--- src/rtl/nb_solver_param_pkg.sv ---
// Shared types and helpers for the parametrised number-baseball solver.
// Codes are digit-packed with digit 0 in the most significant DIGIT_W bits.
package nb_solver_param_pkg;

   typedef enum logic [2:0] {
      ST_IDLE       = 3'd0,
      ST_SEARCH     = 3'd1,
      ST_CHECK      = 3'd2,
      ST_ASK        = 3'd3,
      ST_WAIT_REPLY = 3'd4,
      ST_DONE       = 3'd5
   } state_e;

   // Width of a strike or ball count for an n-digit code.
   function automatic int unsigned score_w(input int unsigned n);
      return $clog2(n + 1);
   endfunction

   // Width of a guess counter that must reach g.
   function automatic int unsigned gc_w(input int unsigned g);
      return $clog2(g + 1);
   endfunction

   // Bit offset of digit i within an n-digit, dw-bit-per-digit packed code.
   function automatic int digit_lsb(input int i, input int unsigned n, input int unsigned dw);
      return (int'(n) - 1 - i) * int'(dw);
   endfunction

endpackage

--- src/rtl/nb_solver_param_score.sv ---
// Combinational strike/ball score of two digit-packed codes.
// Both codes are assumed to hold distinct digits, so ball never overcounts.
module nb_solver_param_score
   import nb_solver_param_pkg::*;
#(
   parameter  int unsigned NUM_DIGITS = 4,
   parameter  int unsigned DIGIT_W    = 4,
   localparam int unsigned CW         = NUM_DIGITS * DIGIT_W,
   localparam int unsigned SW         = score_w(NUM_DIGITS)
) (
   input  logic [CW-1:0] code_a,
   input  logic [CW-1:0] code_b,
   output logic [SW-1:0] strike_c,
   output logic [SW-1:0] ball_c
);

   always_comb begin
      strike_c = '0;
      ball_c   = '0;
      for (int i = 0; i < int'(NUM_DIGITS); i++) begin
         for (int k = 0; k < int'(NUM_DIGITS); k++) begin
            if (code_a[digit_lsb(i, NUM_DIGITS, DIGIT_W) +: DIGIT_W] ==
                code_b[digit_lsb(k, NUM_DIGITS, DIGIT_W) +: DIGIT_W]) begin
               if (i == k) strike_c = strike_c + SW'(1);
               else        ball_c   = ball_c + SW'(1);
            end
         end
      end
   end

endmodule

--- src/rtl/nb_solver_param.sv ---
// Parametrised number-baseball solver: asks the lexically next candidate that is
// consistent with every stored (question, strike, ball) entry until solved or out of options.
module nb_solver_param
   import nb_solver_param_pkg::*;
#(
   parameter  int unsigned NUM_DIGITS  = 4,
   parameter  int unsigned RADIX       = 10,
   parameter  int unsigned DIGIT_W     = 4,
   parameter  int unsigned MAX_GUESSES = 16,
   localparam int unsigned CW          = NUM_DIGITS * DIGIT_W,
   localparam int unsigned SW          = score_w(NUM_DIGITS),
   localparam int unsigned GC_W        = gc_w(MAX_GUESSES)
) (
   input  logic            clk,
   input  logic            reset,
   input  logic            start,
   output logic [CW-1:0]   question,
   output logic            ask_valid,
   input  logic            ask_ready,
   input  logic            reply_valid,
   output logic            reply_ready,
   input  logic            correct,
   input  logic [SW-1:0]   strike,
   input  logic [SW-1:0]   ball,
   output logic            busy,
   output logic            done,
   output logic            solved,
   output logic [GC_W-1:0] guess_count
);

   localparam int unsigned HW = (MAX_GUESSES > 1) ? $clog2(MAX_GUESSES) : 1;

   state_e          state_q, state_d;
   logic [CW-1:0]   cand_q, cand_d;
   logic [HW-1:0]   hist_cnt_q, hist_cnt_d;
   logic [HW-1:0]   j_q, j_d;
   logic [CW-1:0]   question_q, question_d;
   logic            ask_valid_q, ask_valid_d;
   logic            reply_ready_q, reply_ready_d;
   logic            busy_q, busy_d;
   logic            done_q, done_d;
   logic            solved_q, solved_d;
   logic [GC_W-1:0] guess_count_q, guess_count_d;

   logic [CW-1:0]   hist_qn_q [MAX_GUESSES];
   logic [SW-1:0]   hist_s_q  [MAX_GUESSES];
   logic [SW-1:0]   hist_b_q  [MAX_GUESSES];
   logic            hist_push;

   logic            cand_ok;
   logic [CW-1:0]   cand_inc;
   logic            cand_wrap;
   logic [CW-1:0]   first_code;
   logic [DIGIT_W-1:0] inc_dig;
   logic            inc_carry;
   logic [SW-1:0]   sc_strike, sc_ball;
   logic            hist_match;
   logic            hist_last;
   logic            reply_hit;
   logic            hist_full;
   logic            ask_fire;

   assign question    = question_q;
   assign ask_valid   = ask_valid_q;
   assign reply_ready = reply_ready_q;
   assign busy        = busy_q;
   assign done        = done_q;
   assign solved      = solved_q;
   assign guess_count = guess_count_q;

   // Candidate legality: every digit below RADIX and no digit repeated.
   always_comb begin
      cand_ok = 1'b1;
      for (int i = 0; i < int'(NUM_DIGITS); i++) begin
         if (32'(cand_q[digit_lsb(i, NUM_DIGITS, DIGIT_W) +: DIGIT_W]) >= RADIX) cand_ok = 1'b0;
         for (int k = i + 1; k < int'(NUM_DIGITS); k++) begin
            if (cand_q[digit_lsb(i, NUM_DIGITS, DIGIT_W) +: DIGIT_W] ==
                cand_q[digit_lsb(k, NUM_DIGITS, DIGIT_W) +: DIGIT_W]) cand_ok = 1'b0;
         end
      end
   end

   // Mixed radix-R increment, carry rippling from the least significant digit.
   always_comb begin
      cand_inc  = cand_q;
      inc_carry = 1'b1;
      inc_dig   = '0;
      for (int i = int'(NUM_DIGITS) - 1; i >= 0; i--) begin
         inc_dig = cand_q[digit_lsb(i, NUM_DIGITS, DIGIT_W) +: DIGIT_W];
         if (inc_carry) begin
            if (32'(inc_dig) >= RADIX - 1) begin
               inc_dig = '0;
            end else begin
               inc_dig   = inc_dig + DIGIT_W'(1);
               inc_carry = 1'b0;
            end
         end
         cand_inc[digit_lsb(i, NUM_DIGITS, DIGIT_W) +: DIGIT_W] = inc_dig;
      end
      cand_wrap = inc_carry;
   end

   always_comb begin
      first_code = '0;
      for (int i = 0; i < int'(NUM_DIGITS); i++) begin
         first_code[digit_lsb(i, NUM_DIGITS, DIGIT_W) +: DIGIT_W] = DIGIT_W'(i);
      end
   end

   nb_solver_param_score #(
      .NUM_DIGITS (NUM_DIGITS),
      .DIGIT_W    (DIGIT_W)
   ) u_score (
      .code_a   (cand_q),
      .code_b   (hist_qn_q[j_q]),
      .strike_c (sc_strike),
      .ball_c   (sc_ball)
   );

   assign hist_match = (sc_strike == hist_s_q[j_q]) && (sc_ball == hist_b_q[j_q]);
   assign hist_last  = (j_q == hist_cnt_q - HW'(1));
   assign reply_hit  = correct || (strike == SW'(NUM_DIGITS));
   assign hist_full  = (hist_cnt_q == HW'(MAX_GUESSES - 1));
   assign ask_fire   = ask_valid_q && ask_ready;

   always_ff @(posedge clk) begin
      if (reset) begin
         state_q       <= ST_IDLE;
         cand_q        <= '0;
         hist_cnt_q    <= '0;
         j_q           <= '0;
         question_q    <= '0;
         ask_valid_q   <= 1'b0;
         reply_ready_q <= 1'b0;
         busy_q        <= 1'b0;
         done_q        <= 1'b0;
         solved_q      <= 1'b0;
         guess_count_q <= '0;
      end else begin
         state_q       <= state_d;
         cand_q        <= cand_d;
         hist_cnt_q    <= hist_cnt_d;
         j_q           <= j_d;
         question_q    <= question_d;
         ask_valid_q   <= ask_valid_d;
         reply_ready_q <= reply_ready_d;
         busy_q        <= busy_d;
         done_q        <= done_d;
         solved_q      <= solved_d;
         guess_count_q <= guess_count_d;
      end
   end

   // History storage is only read below hist_cnt, so it needs no reset.
   always_ff @(posedge clk) begin
      if (hist_push) begin
         hist_qn_q[hist_cnt_q] <= question_q;
         hist_s_q[hist_cnt_q]  <= strike;
         hist_b_q[hist_cnt_q]  <= ball;
      end
   end

   always_comb begin
      state_d = state_q;
      case (state_q)
         ST_IDLE, ST_DONE: begin
            if (start) state_d = ST_SEARCH;
         end
         ST_SEARCH: begin
            if (!cand_ok) begin
               if (cand_wrap) state_d = ST_DONE;
            end else if (hist_cnt_q == '0) begin
               state_d = ST_ASK;
            end else begin
               state_d = ST_CHECK;
            end
         end
         ST_CHECK: begin
            if (!hist_match)    state_d = ST_SEARCH;
            else if (hist_last) state_d = ST_ASK;
         end
         ST_ASK: begin
            if (ask_fire) state_d = ST_WAIT_REPLY;
         end
         ST_WAIT_REPLY: begin
            if (reply_valid) begin
               if (reply_hit || hist_full) state_d = ST_DONE;
               else                        state_d = ST_SEARCH;
            end
         end
         default: state_d = ST_IDLE;
      endcase
   end

   always_comb begin
      cand_d        = cand_q;
      hist_cnt_d    = hist_cnt_q;
      j_d           = j_q;
      question_d    = question_q;
      ask_valid_d   = ask_valid_q;
      reply_ready_d = reply_ready_q;
      busy_d        = busy_q;
      done_d        = done_q;
      solved_d      = solved_q;
      guess_count_d = guess_count_q;
      hist_push     = 1'b0;
      case (state_q)
         ST_IDLE, ST_DONE: begin
            if (start) begin
               cand_d        = first_code;
               hist_cnt_d    = '0;
               guess_count_d = '0;
               done_d        = 1'b0;
               solved_d      = 1'b0;
               busy_d        = 1'b1;
            end
         end
         ST_SEARCH: begin
            if (!cand_ok) begin
               cand_d = cand_inc;
               if (cand_wrap) begin
                  done_d   = 1'b1;
                  solved_d = 1'b0;
                  busy_d   = 1'b0;
               end
            end else if (hist_cnt_q == '0) begin
               question_d  = cand_q;
               ask_valid_d = 1'b1;
            end else begin
               j_d = '0;
            end
         end
         ST_CHECK: begin
            if (!hist_match) begin
               cand_d = cand_inc;
            end else if (hist_last) begin
               question_d  = cand_q;
               ask_valid_d = 1'b1;
            end else begin
               j_d = j_q + HW'(1);
            end
         end
         ST_ASK: begin
            if (ask_fire) begin
               guess_count_d = guess_count_q + GC_W'(1);
               ask_valid_d   = 1'b0;
               reply_ready_d = 1'b1;
            end
         end
         ST_WAIT_REPLY: begin
            if (reply_valid) begin
               reply_ready_d = 1'b0;
               if (reply_hit) begin
                  done_d   = 1'b1;
                  solved_d = 1'b1;
                  busy_d   = 1'b0;
               end else if (hist_full) begin
                  done_d   = 1'b1;
                  solved_d = 1'b0;
                  busy_d   = 1'b0;
               end else begin
                  hist_push  = 1'b1;
                  hist_cnt_d = hist_cnt_q + HW'(1);
                  cand_d     = cand_inc;
               end
            end
         end
         default: ;
      endcase
   end

endmodule

--- config.mk ---
export PLATFORM = ihp-sg13g2
export DESIGN_NAME = nb_solver_param
export DESIGN_NICKNAME = d
export VERILOG_FILES = /design/src/rtl/nb_solver_param_pkg.sv /design/src/rtl/nb_solver_param_score.sv /design/src/rtl/nb_solver_param.sv
export SDC_FILE = /design/constraint.sdc
export NUM_CORES = 1
export LEC_CHECK = 0
export BUFFER_PORTS_ARGS = -buffer_cell sg13g2_buf_2
export CORE_MARGIN = 20
export CORE_UTILIZATION = 64
export CTS_CLUSTER_DIAMETER = 40
export DETAILED_ROUTE_END_ITERATION = 12
export PLACE_DENSITY = 0.94
export SYNTH_ARGS = -nofsm -noshare
export SYNTH_HDL_FRONTEND = slang
export SYNTH_SLANG_ARGS = --single-unit
--- constraint.sdc ---
create_clock -name clk -period 8.9 [get_ports clk]
set_clock_uncertainty 0.2 [all_clocks]
set_input_delay 1.335 -clock clk [delete_from_list [all_inputs] [get_ports clk]]
set_output_delay 1.335 -clock clk [all_outputs]
set_load 0.005 [all_outputs]
==> results by group, run 1 <==
Job
  – Max cap viols: 0

Worst setup path
  – CP max FO: 8
  – Reg-to-reg endpoint: question[8]
  – R2R setup slack: between 2000 and 3000 ps
  – Worst setup endpoint: question[8]
  – WS Path Type: flip-flop to flip-flop
  – Worst Path Required: roughly 9000 ps
  – Crit path DAT: between 6000 and 7000 ps
  – R2R depth: 26
  – Crit. End Element: flip-flop
  – Startpoint Class: flip-flop

Yosys
  – Seq/Total Area, Yosys: 0.4947
  – XOR/XNOR share of the synthesized area: 0.04280
  – Largest family of logic cells by synthesized area: multiplexers
  – Largest cells by area after synthesis: dfrbpq_1 (49%), mux2_1 (19%), mux4_1 (6.7%)
  – Post-synth top area share: 0.4947
  – Flops & latches, synth: 387
  – Syn_area_per_cell: about 21 µm²
  – Synth Flop Type: dfrbpq_1
  – Synth Instances: roughly 1800
  – Most frequent cells after synthesis: mux2_1 (409), dfrbpq_1 (387), buf_1 (159)
  – Top-count cell post-synth: mux2_1
  – Multiplexer share of the synthesized area: 0.2603
  – Synth Warn #: 4
  – Simple-Gate Fraction of Synth Area: 0.09507
  – Dominant cell type by area after synthesis: dfrbpq_1
  – Mapped cell area: 38320 µm²
  – Post-synthesis compound-gate area fraction: 0.04539
  – Unique cell type count in the Yosys netlist: 38

Floorplan
  – Full die area: between 80000 and 90000 µm²
  – Row count: between 60 and 70
  – Die H: about 280 µm
  – # Taps: 0
  – I/O pins: 38
  – Initial core utilization: 0.6484
  – Core ar.: 59110 µm²
  – Chip width: about 280 µm

STA
  – Final worst slack: roughly 2900 ps
  – RSZ-0062 raised after global routing: no
  – Setup TNS Final: 0 ps
  – Hold Fails Final Rpt: 0
  – Final Max Slew Viols: 0
  – Relative slew slack: 0.3287
  – Setup violators final: 0
  – Max-fanout violation count: 1
  – Worst-margin pin slew: around 1700 ps
  – Fmax: approximately 170 MHz
  – Final critical-path share of the clock period: 0.6703
  – Final critical-path required period: about 6000 ps

Clocking
  – CTS H-tree lvls: 4
  – CTS Hold Bufs: 0
  – CTS clock-pin slew for the worst setup and hold paths: roughly 20 ps
  – Total CTS buffers: 80
  – Root buf cell: buf_8
  – Post-cts repair resize count: 0
  – Total setup buffers inserted after CTS: 0
  – TritonCTS Sinks: ~390
  – Clk buf depth: 3
  – CTS tree: built
  – Worst skew pair latency: a little under 400 ps

Route
  – Routed WL per cell: between 40 and 50 µm
  – Post-route ant nets: 0
  – Vias per cell: 7.429
  – Final WL: between 90000 and 100000 µm
  – WL Metal4: roughly 11000 µm
  – Starting DRC count in detailed routing: 1835
  – Pre-antenna DRT Iters: 5
  – Metal3 wire length: about 36000 µm
  – Vias post-DR: approximately 17000
  – Metal2 wire length: between 40000 and 50000 µm
  – Drc violations: 0

Status
  – Failing checks: fanout limit
  – Run status: finished, violations left

Place
  – HPWL Detailed: approximately 56000 µm
  – # placed instances: roughly 2200
  – Port bufs: 37
  – Place WS: approximately 3500 ps
  – RD Place Congestion: just under 0.5

Layout
  – # fillers: around 1800
  – Multi-input logic area: 17000 µm²
  – Diode count: 0
  – Area growth, synth to finish: 16.69%
  – FF+latch area: between 15000 and 20000 µm²
  – Non-filler cells, final: 2303
  – Nets: about 2300
  – Layout cell share with drive strength beyond 1: 0.06600

Pwr
  – Switching fraction of total power: 0.2302
  – Leakage power: between 1000 and 1500 nW
  – Pwr dens: around 120 nW/µm²
  – Switching pwr: around 0.0013 W
  – Worst vdd ir: 3.549 mV
  – Tot Pwr: 0.005515 W
  – Sequential power share: 0.444
  – Logic gate share of total power: 0.176
  – Int Power: 0.004245 W
  – Clk pwr share: 0.380

GRT
  – First-pass GRT wire length: between 100000 and 150000 µm
  – Largest net degree at the start of global routing: 17
  – Gr ovfl total: 0
  – Vias in the first global route: around 17000
  – Initial antenna violation count: 0
  – Tot GR Track Use: 0.1475

Worst hold path
  – Hold WC Path Type: flip-flop to flip-flop
[cells in the final DEF, fill, tap and decap left out, drive strengths merged, types with 26 or more instances in the layout]
master and instances:
nor2b 26, inv 58, tiehi 387, mux4 67, nor2 83, nand3 33, a21oi 77, xor2 43
nor3 28, dfrbpq 387, nand2b 47, nand2 67, o21ai 57, xnor2 70, buf 306, mux2 409
[how the worst min path moves through the flow]
| stage | startpoint | end | cells after the start | slack, ps |
|---|---|---|---|---|
| after floorplan | done | done | 2 | 80 |
| after detailed placement | solved | solved | 2 | 90 |
| after global routing | done | done | 2 | 120 |
| after CTS | done | done | 2 | 100 |
| after global placement | done | done | 2 | 80 |
| final | done | done | 2 | 100 |
[state kept, by name, indices dropped and copies added, names as in the netlist, named ones only]
| name | count |
|---|---|
| ask_valid | 1 |
| busy | 1 |
| cand_q | 16 |
| done | 1 |
| guess_count | 5 |
| hist_b_q | 45 |
| hist_cnt_q | 4 |
| hist_qn_q | 240 |
| hist_s_q | 45 |
| j_q | 4 |
| question | 16 |
| reply_ready | 1 |
| solved | 1 |
| state_q | 3 |
[final cells by class]
type	count	share of cell area
tie	387	0.06281
multi-input combinational	1165	0.3801
timing repair buffer	214	0.03623
clock buffer	92	0.08894
inverter	31	0.003814
sequential	387	0.4239
clock inverter	27	0.004179
[layer usage]
metal | vias to the layer above | share of wire | track usage
Metal5 | - | 0.0015 | 0
Metal3 | 1483 | 0.39 | 0.2035
Metal1 | 7276 | - | -
Metal4 | 33 | 0.12 | 0.02615
Metal2 | 8317 | 0.48 | 0.3831
[per-stage QoR]
step | utilization | instance area, µm² | hold WS (ps)
4_1_cts | 0.7566 | 44720 | 104.1
5_1_grt | 0.7566 | 44720 | 117.8
6_report | 0.7566 | 44720 | 103.2
3_3_place_gp | 0.6861 | 40560 | 79.89
3_5_place_dp | 0.6861 | 40560 | 87.50
2_1_floorplan | - | 41120 | 75.12
[critical path, cell delays in order, from the launching register on]
cell and delay [ps]:
dfrbpq_1 290, buf_1 320, buf_1 310, buf_1 250
buf_1 300, mux4_1 350, mux2_1 160, xnor2_1 110
nand3_1 150, a221oi_1 380, nor3_1 200, o21ai_1 200
mux2_1 180, a22oi_1 180, o21ai_1 180, nand4_1 190
nor4_1 300, xnor2_1 160, nor2b_2 160, nand4_1 160
a21oi_1 320, buf_1 200, buf_1 150, buf_1 150
buf_1 140, nand2b_1 90, a21oi_1 70
[power by group through the flow]
stage	registers, W	logic [W]	clock network (W)
floorplan	0.00244	0.000780	0
CTS	0.00245	0.000922	0.00208
global placement	0.00246	0.000817	0
detailed placement	0.00246	0.000853	0
global route	0.00245	0.00102	0.00215
finish	0.00245	0.000972	0.00210
[cell families after synthesis]
kind of cell    count (synthesis)
other cells                     1
flops                         387
mux                           476
compound gates                175
simple gates                  401
xor+xnor                      113
buf+inv                       253
No activity file was read; power rests on OpenSTA's default activity.
==> run 2: changes to the inputs <==
Settings changed: CORE_UTILIZATION 64 to 56, PLACE_DENSITY 0.94 to 0.87.
Clock period 8.9 ns to 5.4 ns, I/O delays scaled along.
==> results by group, run 2 (synthesis results as in run 1) <==
Place
  – HPWL Detailed: 54570 µm (-3.2%)
  – Port bufs: 37 (unchanged)
  – RD Place Congestion: 0.4606 (-5.7%)

STA
  – Final critical-path required period: 4973 ps (-992.6 ps)
  – Final Max Slew Viols: 0 (unchanged)
  – Fin Hold WS: 95.60 ps (-7.619 ps)
  – Worst-margin pin slew: 1108 ps (-575.1 ps)
  – Relative slew slack: 0.5581 (+0.2294)
  – Hold Fails Final Rpt: 0 (unchanged)
  – Fmax: 201.1 MHz (+20%)
  – RSZ-0062 raised after global routing: no
  – Final critical-path share of the clock period: 0.9210 (+0.2507)
  – Max-fanout violation count: 1 (unchanged)
  – Setup violators final: 0 (unchanged)
  – Setup TNS Final: 0 ps (unchanged)

Layout
  – Largest Register: hist_qn_q
  – Area growth, synth to finish: 17.13%
  – Layout cell share with drive strength beyond 1: 0.06782 (+0.001818)
  – Largest registers: hist_qn_q: 240 flops, hist_b_q: 45 flops, hist_s_q: 45 flops
  – Diode count: 0 (unchanged)
  – Max FFs per register: 240 (unchanged)
  – Nets: 2292 (+0.61%)
  – Most common cell after layout, fill and taps aside: mux2_1
  – Most frequent cells in the layout: mux2_1 (409), dfrbpq_1 (387), tiehi (387), buf_1 (186), buf_16 (85)

Worst setup path
  – Worst path max stage delay: 340 ps (-40 ps)
  – Crit path DAT: 5040 ps (-990 ps)
  – Startpoint Class: flip-flop
  – WS Path Type: flip-flop to flip-flop
  – Worst path depth: 23 (-12%)
  – Cell mode on critical path: buf_1
  – Crit. End Element: flip-flop
  – Crit-path cells: buf_1 > buf_1 > buf_1 > mux2_1 > mux4_1 > xnor2_1 > nand3_1 > a221oi_1 > nand3b_1 > nand3_1 > mux2_1 > a22oi_1 > nor2_2 > xnor2_1 > nand4_1 > o21ai_1 > xnor2_1 > nand3_1 > buf_1 > buf_1 > nand4_1 > nand3b_1 > a21oi_1
  – Cell family contributing the most delay on the critical path: simple AND/OR/NAND/NOR gates
  – R2R setup slack: 430 ps (-2510 ps)
  – Worst setup endpoint: cand_q[12]
  – Worst path slowest cell: a221oi_1
  – CP max FO: 8 (unchanged)
  – Reg-to-reg endpoint: cand_q[12]
  – CP bufs+invs: 5 (-3)
  – Worst Path Required: 5470 ps (-3500 ps)
  – R2R depth: 23 (-12%)

GRT
  – Largest net degree at the start of global routing: 17 (unchanged)
  – Gr ovfl total: 0 (unchanged)
  – Vias in the first global route: 15400 (-7.4%)
  – First-pass GRT wire length: 119000 µm (-13%)
  – Initial antenna violation count: 0 (unchanged)
  – Tot GR Track Use: 0.1129 (-0.03459)

Status
  – Run status: finished, violations left
  – Failing checks: fanout limit

Pwr
  – Sequential power share: 0.450 (+0.006)
  – Logic gate share of total power: 0.163 (-0.013)
  – Worst vdd ir: 5.132 mV (+45%)
  – Switching fraction of total power: 0.2147 (-0.01548)
  – Leakage power: 1744 nW (+33%)
  – Pwr dens: 199.7 nW/µm² (+62%)
  – Clk pwr share: 0.387 (+0.007)
  – Int Power: 0.007036 W (+66%)
  – Switching pwr: 0.001924 W (+52%)

Floorplan
  – Initial core utilization: 0.5710 (-0.07740)
  – Chip width: 301.6 µm (+5.9%)
  – Core ar.: 67120 µm² (+14%)
  – Full die area: 90960 µm² (+12%)
  – I/O pins: 38 (unchanged)
  – Row count: 68 (+6.3%)
  – Die H: 301.6 µm (+5.9%)
  – # Taps: 0 (unchanged)

Route
  – Pre-antenna DRT Iters: 5 (unchanged)
  – Vias per cell: 6.571 (-12%)
  – Metal3 wire length: 32660 µm (-10%)
  – Starting DRC count in detailed routing: 1124 (-39%)
  – WL Metal4: 4745 µm (-57%)
  – Vias post-DR: 15210 (-11%)
  – Routed WL per cell: 33.90 µm (-15%)
  – Metal2 wire length: 40670 µm (-8.8%)
  – Final WL: 78480 µm (-15%)
  – Post-route ant nets: 0 (unchanged)
  – Drc violations: 0 (unchanged)

Clocking
  – Post-cts repair resize count: 0 (unchanged)
  – Worst skew pair latency: 400 ps (about the same)
  – CTS tree: built
  – CTS H-tree lvls: 4 (unchanged)
  – Root buf cell: buf_8
  – TritonCTS Sinks: 387 (unchanged)
  – CTS clock-pin slew for the worst setup and hold paths: 20 ps (about the same)
  – Total CTS buffers: 81 (+1.3%)
  – Total setup buffers inserted after CTS: 0 (unchanged)
  – Clk buf depth: 3 (unchanged)
  – CTS Hold Bufs: 0 (unchanged)

Job
  – Max cap viols: 0 (unchanged)

Worst hold path
  – Hold WC Path Type: flip-flop to flip-flop
==> run 2: final cells by class <==
class,count,area (µm²)
multi-input combinational,1165,17000
inverter,31,170.6
clock buffer,93,4044
sequential,387,18960
clock inverter,25,183.3
tie,387,2809
timing repair buffer,227,1722
fill,2753,22230
==> run 2: layer usage <==
metal	part of all wire	GRT usage	up-vias
Metal5	0.0051	0.001787	-
Metal4	0.060	0.007975	13
Metal3	0.42	0.1677	651
Metal2	0.52	0.2869	7234
Metal1	-	-	7315
==> run 2: how the worst min path moves through the flow <==
stage	start	endpoint	slack, ps	cells after the start
5_1_grt	solved	solved	110	2
2_1_floorplan	done	done	80	2
4_1_cts	done	done	100	2
6_report	done	done	100	2
3_3_place_gp	done	done	90	2
3_5_place_dp	done	done	90	2
==> run 2: stage by stage <==
step	instance area [µm²]	cells	setup slack (ps)	power [W]	util
after CTS	44880	2315	512.2	0.008917	0.6687
after detailed placement	40660	2197	628.6	0.005460	0.6058
final	44880	2315	426.7	0.008962	0.6687
after global placement	40660	2197	793.5	0.005407	0.6058
after floorplan	41120	2192	2076	0.005302	-
after global routing	44880	2315	54.49	0.009199	0.6687
==> run 2: tightest hold or removal path: cells and delay by family (launching register included) <==
family                 cells  cell delay [ps]
DFF                        1              170
AOI/OAI and AO/OA          1               50
buffers and inverters      1               40
==> run 2: power by group through the flow <==
stage	combinational [W]	clock [W]	sequential [W]
floorplan	0.00129	0	0.00402
detailed placement	0.00140	0	0.00406
global placement	0.00135	0	0.00405
finish	0.00146	0.00347	0.00403
global route	0.00159	0.00358	0.00403
CTS	0.00142	0.00346	0.00403
==> run 3: changes to the inputs <==
Settings changed: CORE_UTILIZATION 56 to 55, PLACE_DENSITY 0.87 to 0.86.
==> results by group, run 3 (synthesis results as in run 1) <==
Route
  – Starting DRC count in detailed routing: 1339 (+19%)
  – Post-route ant nets: 0 (unchanged)
  – Vias post-DR: 15780 (+3.7%)
  – Vias per cell: 6.751 (+2.7%)
  – WL Metal4: 6165 µm (+30%)
  – Drc violations: 0 (unchanged)
  – Routed WL per cell: 35.57 µm (+4.9%)
  – Final WL: 83140 µm (+5.9%)
  – Metal3 wire length: 34120 µm (+4.5%)
  – Pre-antenna DRT Iters: 5 (unchanged)
  – Metal2 wire length: 42680 µm (+4.9%)

STA
  – Relative slew slack: 0.5642 (+0.006174)
  – Final critical-path required period: 5019 ps (+45.80 ps)
  – Setup TNS Final: 0 ps (unchanged)
  – Final Max Slew Viols: 0 (unchanged)
  – Max-fanout violation count: 1 (unchanged)
  – Fmax: 199.2 MHz (-0.91%)
  – Setup violators final: 0 (unchanged)
  – Hold Fails Final Rpt: 0 (unchanged)
  – Worst-margin pin slew: 1093 ps (-15.48 ps)
  – RSZ-0062 raised after global routing: no
  – Final critical-path share of the clock period: 0.9295 (+0.008481)

GRT
  – Gr ovfl total: 0 (unchanged)
  – Tot GR Track Use: 0.1153 (+0.002345)
  – First-pass GRT wire length: 123900 µm (+4.2%)
  – Largest net degree at the start of global routing: 17 (unchanged)
  – Initial antenna violation count: 0 (unchanged)
  – Vias in the first global route: 15670 (+1.7%)

Worst setup path
  – Worst path max stage delay: 340 ps (about the same)
  – Worst path slowest cell: a221oi_1
  – Startpoint Class: flip-flop
  – Crit path DAT: 5090 ps (+50 ps)
  – WS Path Type: flip-flop to flip-flop
  – Crit. End Element: flip-flop
  – Worst Path Required: 5470 ps (about the same)
  – Cell mode on critical path: buf_1
  – CP max FO: 8 (unchanged)
  – Crit-path cells: buf_1 > buf_1 > mux4_1 > and2_1 > or4_1 > a21o_1 > a221oi_1 > nand3b_1 > nand3_1 > mux2_1 > a22oi_1 > or3_1 > nand4_1 > nor4_1 > xnor2_1 > nor2b_2 > nand4_1 > a21oi_1 > buf_1 > buf_1 > nand2_1 > a21oi_1

Floorplan
  – Die H: 304.0 µm (+0.78%)
  – Full die area: 92390 µm² (+1.6%)
  – Row count: 69 (+1.5%)
  – Core ar.: 68730 µm² (+2.4%)
  – # Taps: 0 (unchanged)
  – Initial core utilization: 0.5576 (-0.01340)
  – I/O pins: 38 (unchanged)
  – Chip width: 304.0 µm (+0.78%)

Clocking
  – Post-cts repair resize count: 0 (unchanged)
  – Clk buf depth: 3 (unchanged)
  – TritonCTS Sinks: 387 (unchanged)
  – CTS Hold Bufs: 0 (unchanged)
  – CTS clock-pin slew for the worst setup and hold paths: 20 ps (about the same)
  – Root buf cell: buf_8
  – Total CTS buffers: 82 (+1.2%)
  – Worst skew pair latency: 420 ps (+20 ps)
  – CTS H-tree lvls: 4 (unchanged)
  – Total setup buffers inserted after CTS: 0 (unchanged)
  – CTS tree: built

Status
  – Run status: finished, violations left
  – Failing checks: fanout limit

Layout
  – Largest registers: hist_qn_q: 240 flops, hist_b_q: 45 flops, hist_s_q: 45 flops
  – Area growth, synth to finish: 19.36%
  – # fillers: 2781 (+1.0%)
  – Layout cell share with drive strength beyond 1: 0.07659 (+0.008775)
  – Nets: 2294 (+0.087%)
  – Largest Register: hist_qn_q
  – Max FFs per register: 240 (unchanged)
  – Most common cell after layout, fill and taps aside: mux2_1
  – Fin area: 45740 µm² (+1.9%)
  – Most frequent cells in the layout: mux2_1 (409), dfrbpq_1 (387), tiehi (387), buf_1 (182), buf_16 (104)
  – Diode count: 0 (unchanged)

Pwr
  – Leakage power: 1823 nW (+4.5%)
  – Pwr dens: 209.9 nW/µm² (+5.1%)
  – Worst vdd ir: 4.107 mV (-20%)

Worst hold path
  – Hold WC Path Type: flip-flop to flip-flop
  – Hold_sp: done

Place
  – HPWL Detailed: 56150 µm (+2.9%)
  – DP Area: 40670 µm² (about the same)
  – RD Place Congestion: 0.4850 (+5.3%)
  – Port bufs: 37 (unchanged)

Job
  – Max cap viols: 0 (unchanged)
-- run 3: cell types whose count changed in the layout (fill, tap and decap cells not counted) --
cell	change
buf_1	-4
buf_16	+19
buf_2	+5
inv_1	+4
buf_8	-1
inv_2	+3
inv_4	-4
-- run 3: worst paths after layout --
check	end	slack, ps	cells after the start
worst max-delay path	question[10]	380	22
worst min-delay path	done	90	2
worst max register to register	question[10]	380	22
worst min register to register	done	90	2
-- run 3: report_power, final --
group          total, W  switching, W  internal, W
Combinational   0.00150      0.000856     0.000644
Sequential      0.00404     0.0000641      0.00398
Clock           0.00406       0.00115      0.00290
-- run 3: per-layer routing --
layer | vias up | GRT usage | share of wire
Metal1 | 7329 | - | -
Metal2 | 7625 | 0.3003 | 0.51
Metal4 | 21 | 0.008861 | 0.074
Metal5 | - | 0 | 0.0021
Metal3 | 803 | 0.1668 | 0.41
-- run 3: area by class of cell --
| cell class | count | area, µm² | area share |
|---|---|---|---|
| clock buffers | 111 | 4883 | 0.1067 |
| clock inverters | 28 | 183.3 | 0.004006 |
| inverters | 31 | 170.6 | 0.003729 |
| multi-input cells | 1165 | 17000 | 0.3716 |
| flip-flops and latches | 387 | 18960 | 0.4145 |
| tie cells | 387 | 2809 | 0.06141 |
| repair buffers | 228 | 1738 | 0.03800 |
-- run 3: stage by stage --
stage / utilization / worst slack, ps / std cells / total power, W / hold WS, ps
after detailed placement: 0.5918 / 676.0 / 2198 / 0.005472 / 81.79
after global placement: 0.5918 / 820.8 / 2198 / 0.005406 / 81.74
after global routing: 0.6655 / 74.53 / 2337 / 0.009818 / 106.9
after floorplan: - / 2076 / 2192 / 0.005302 / 75.12
after CTS: 0.6655 / 512.9 / 2337 / 0.009529 / 90.03
final: 0.6655 / 380.9 / 2337 / 0.009601 / 89.68
-- run 3: worst max-delay path, delay by kind of cell (launching register included) --
kind / cells / cell delay (ps)
muxes: 2 / 500
AOI/OAI and AO/OA: 5 / 1140
and+or+nand+nor: 10 / 1600
xor gates and xnor gates: 1 / 160
buffers and inverters: 4 / 980
DFF: 1 / 280
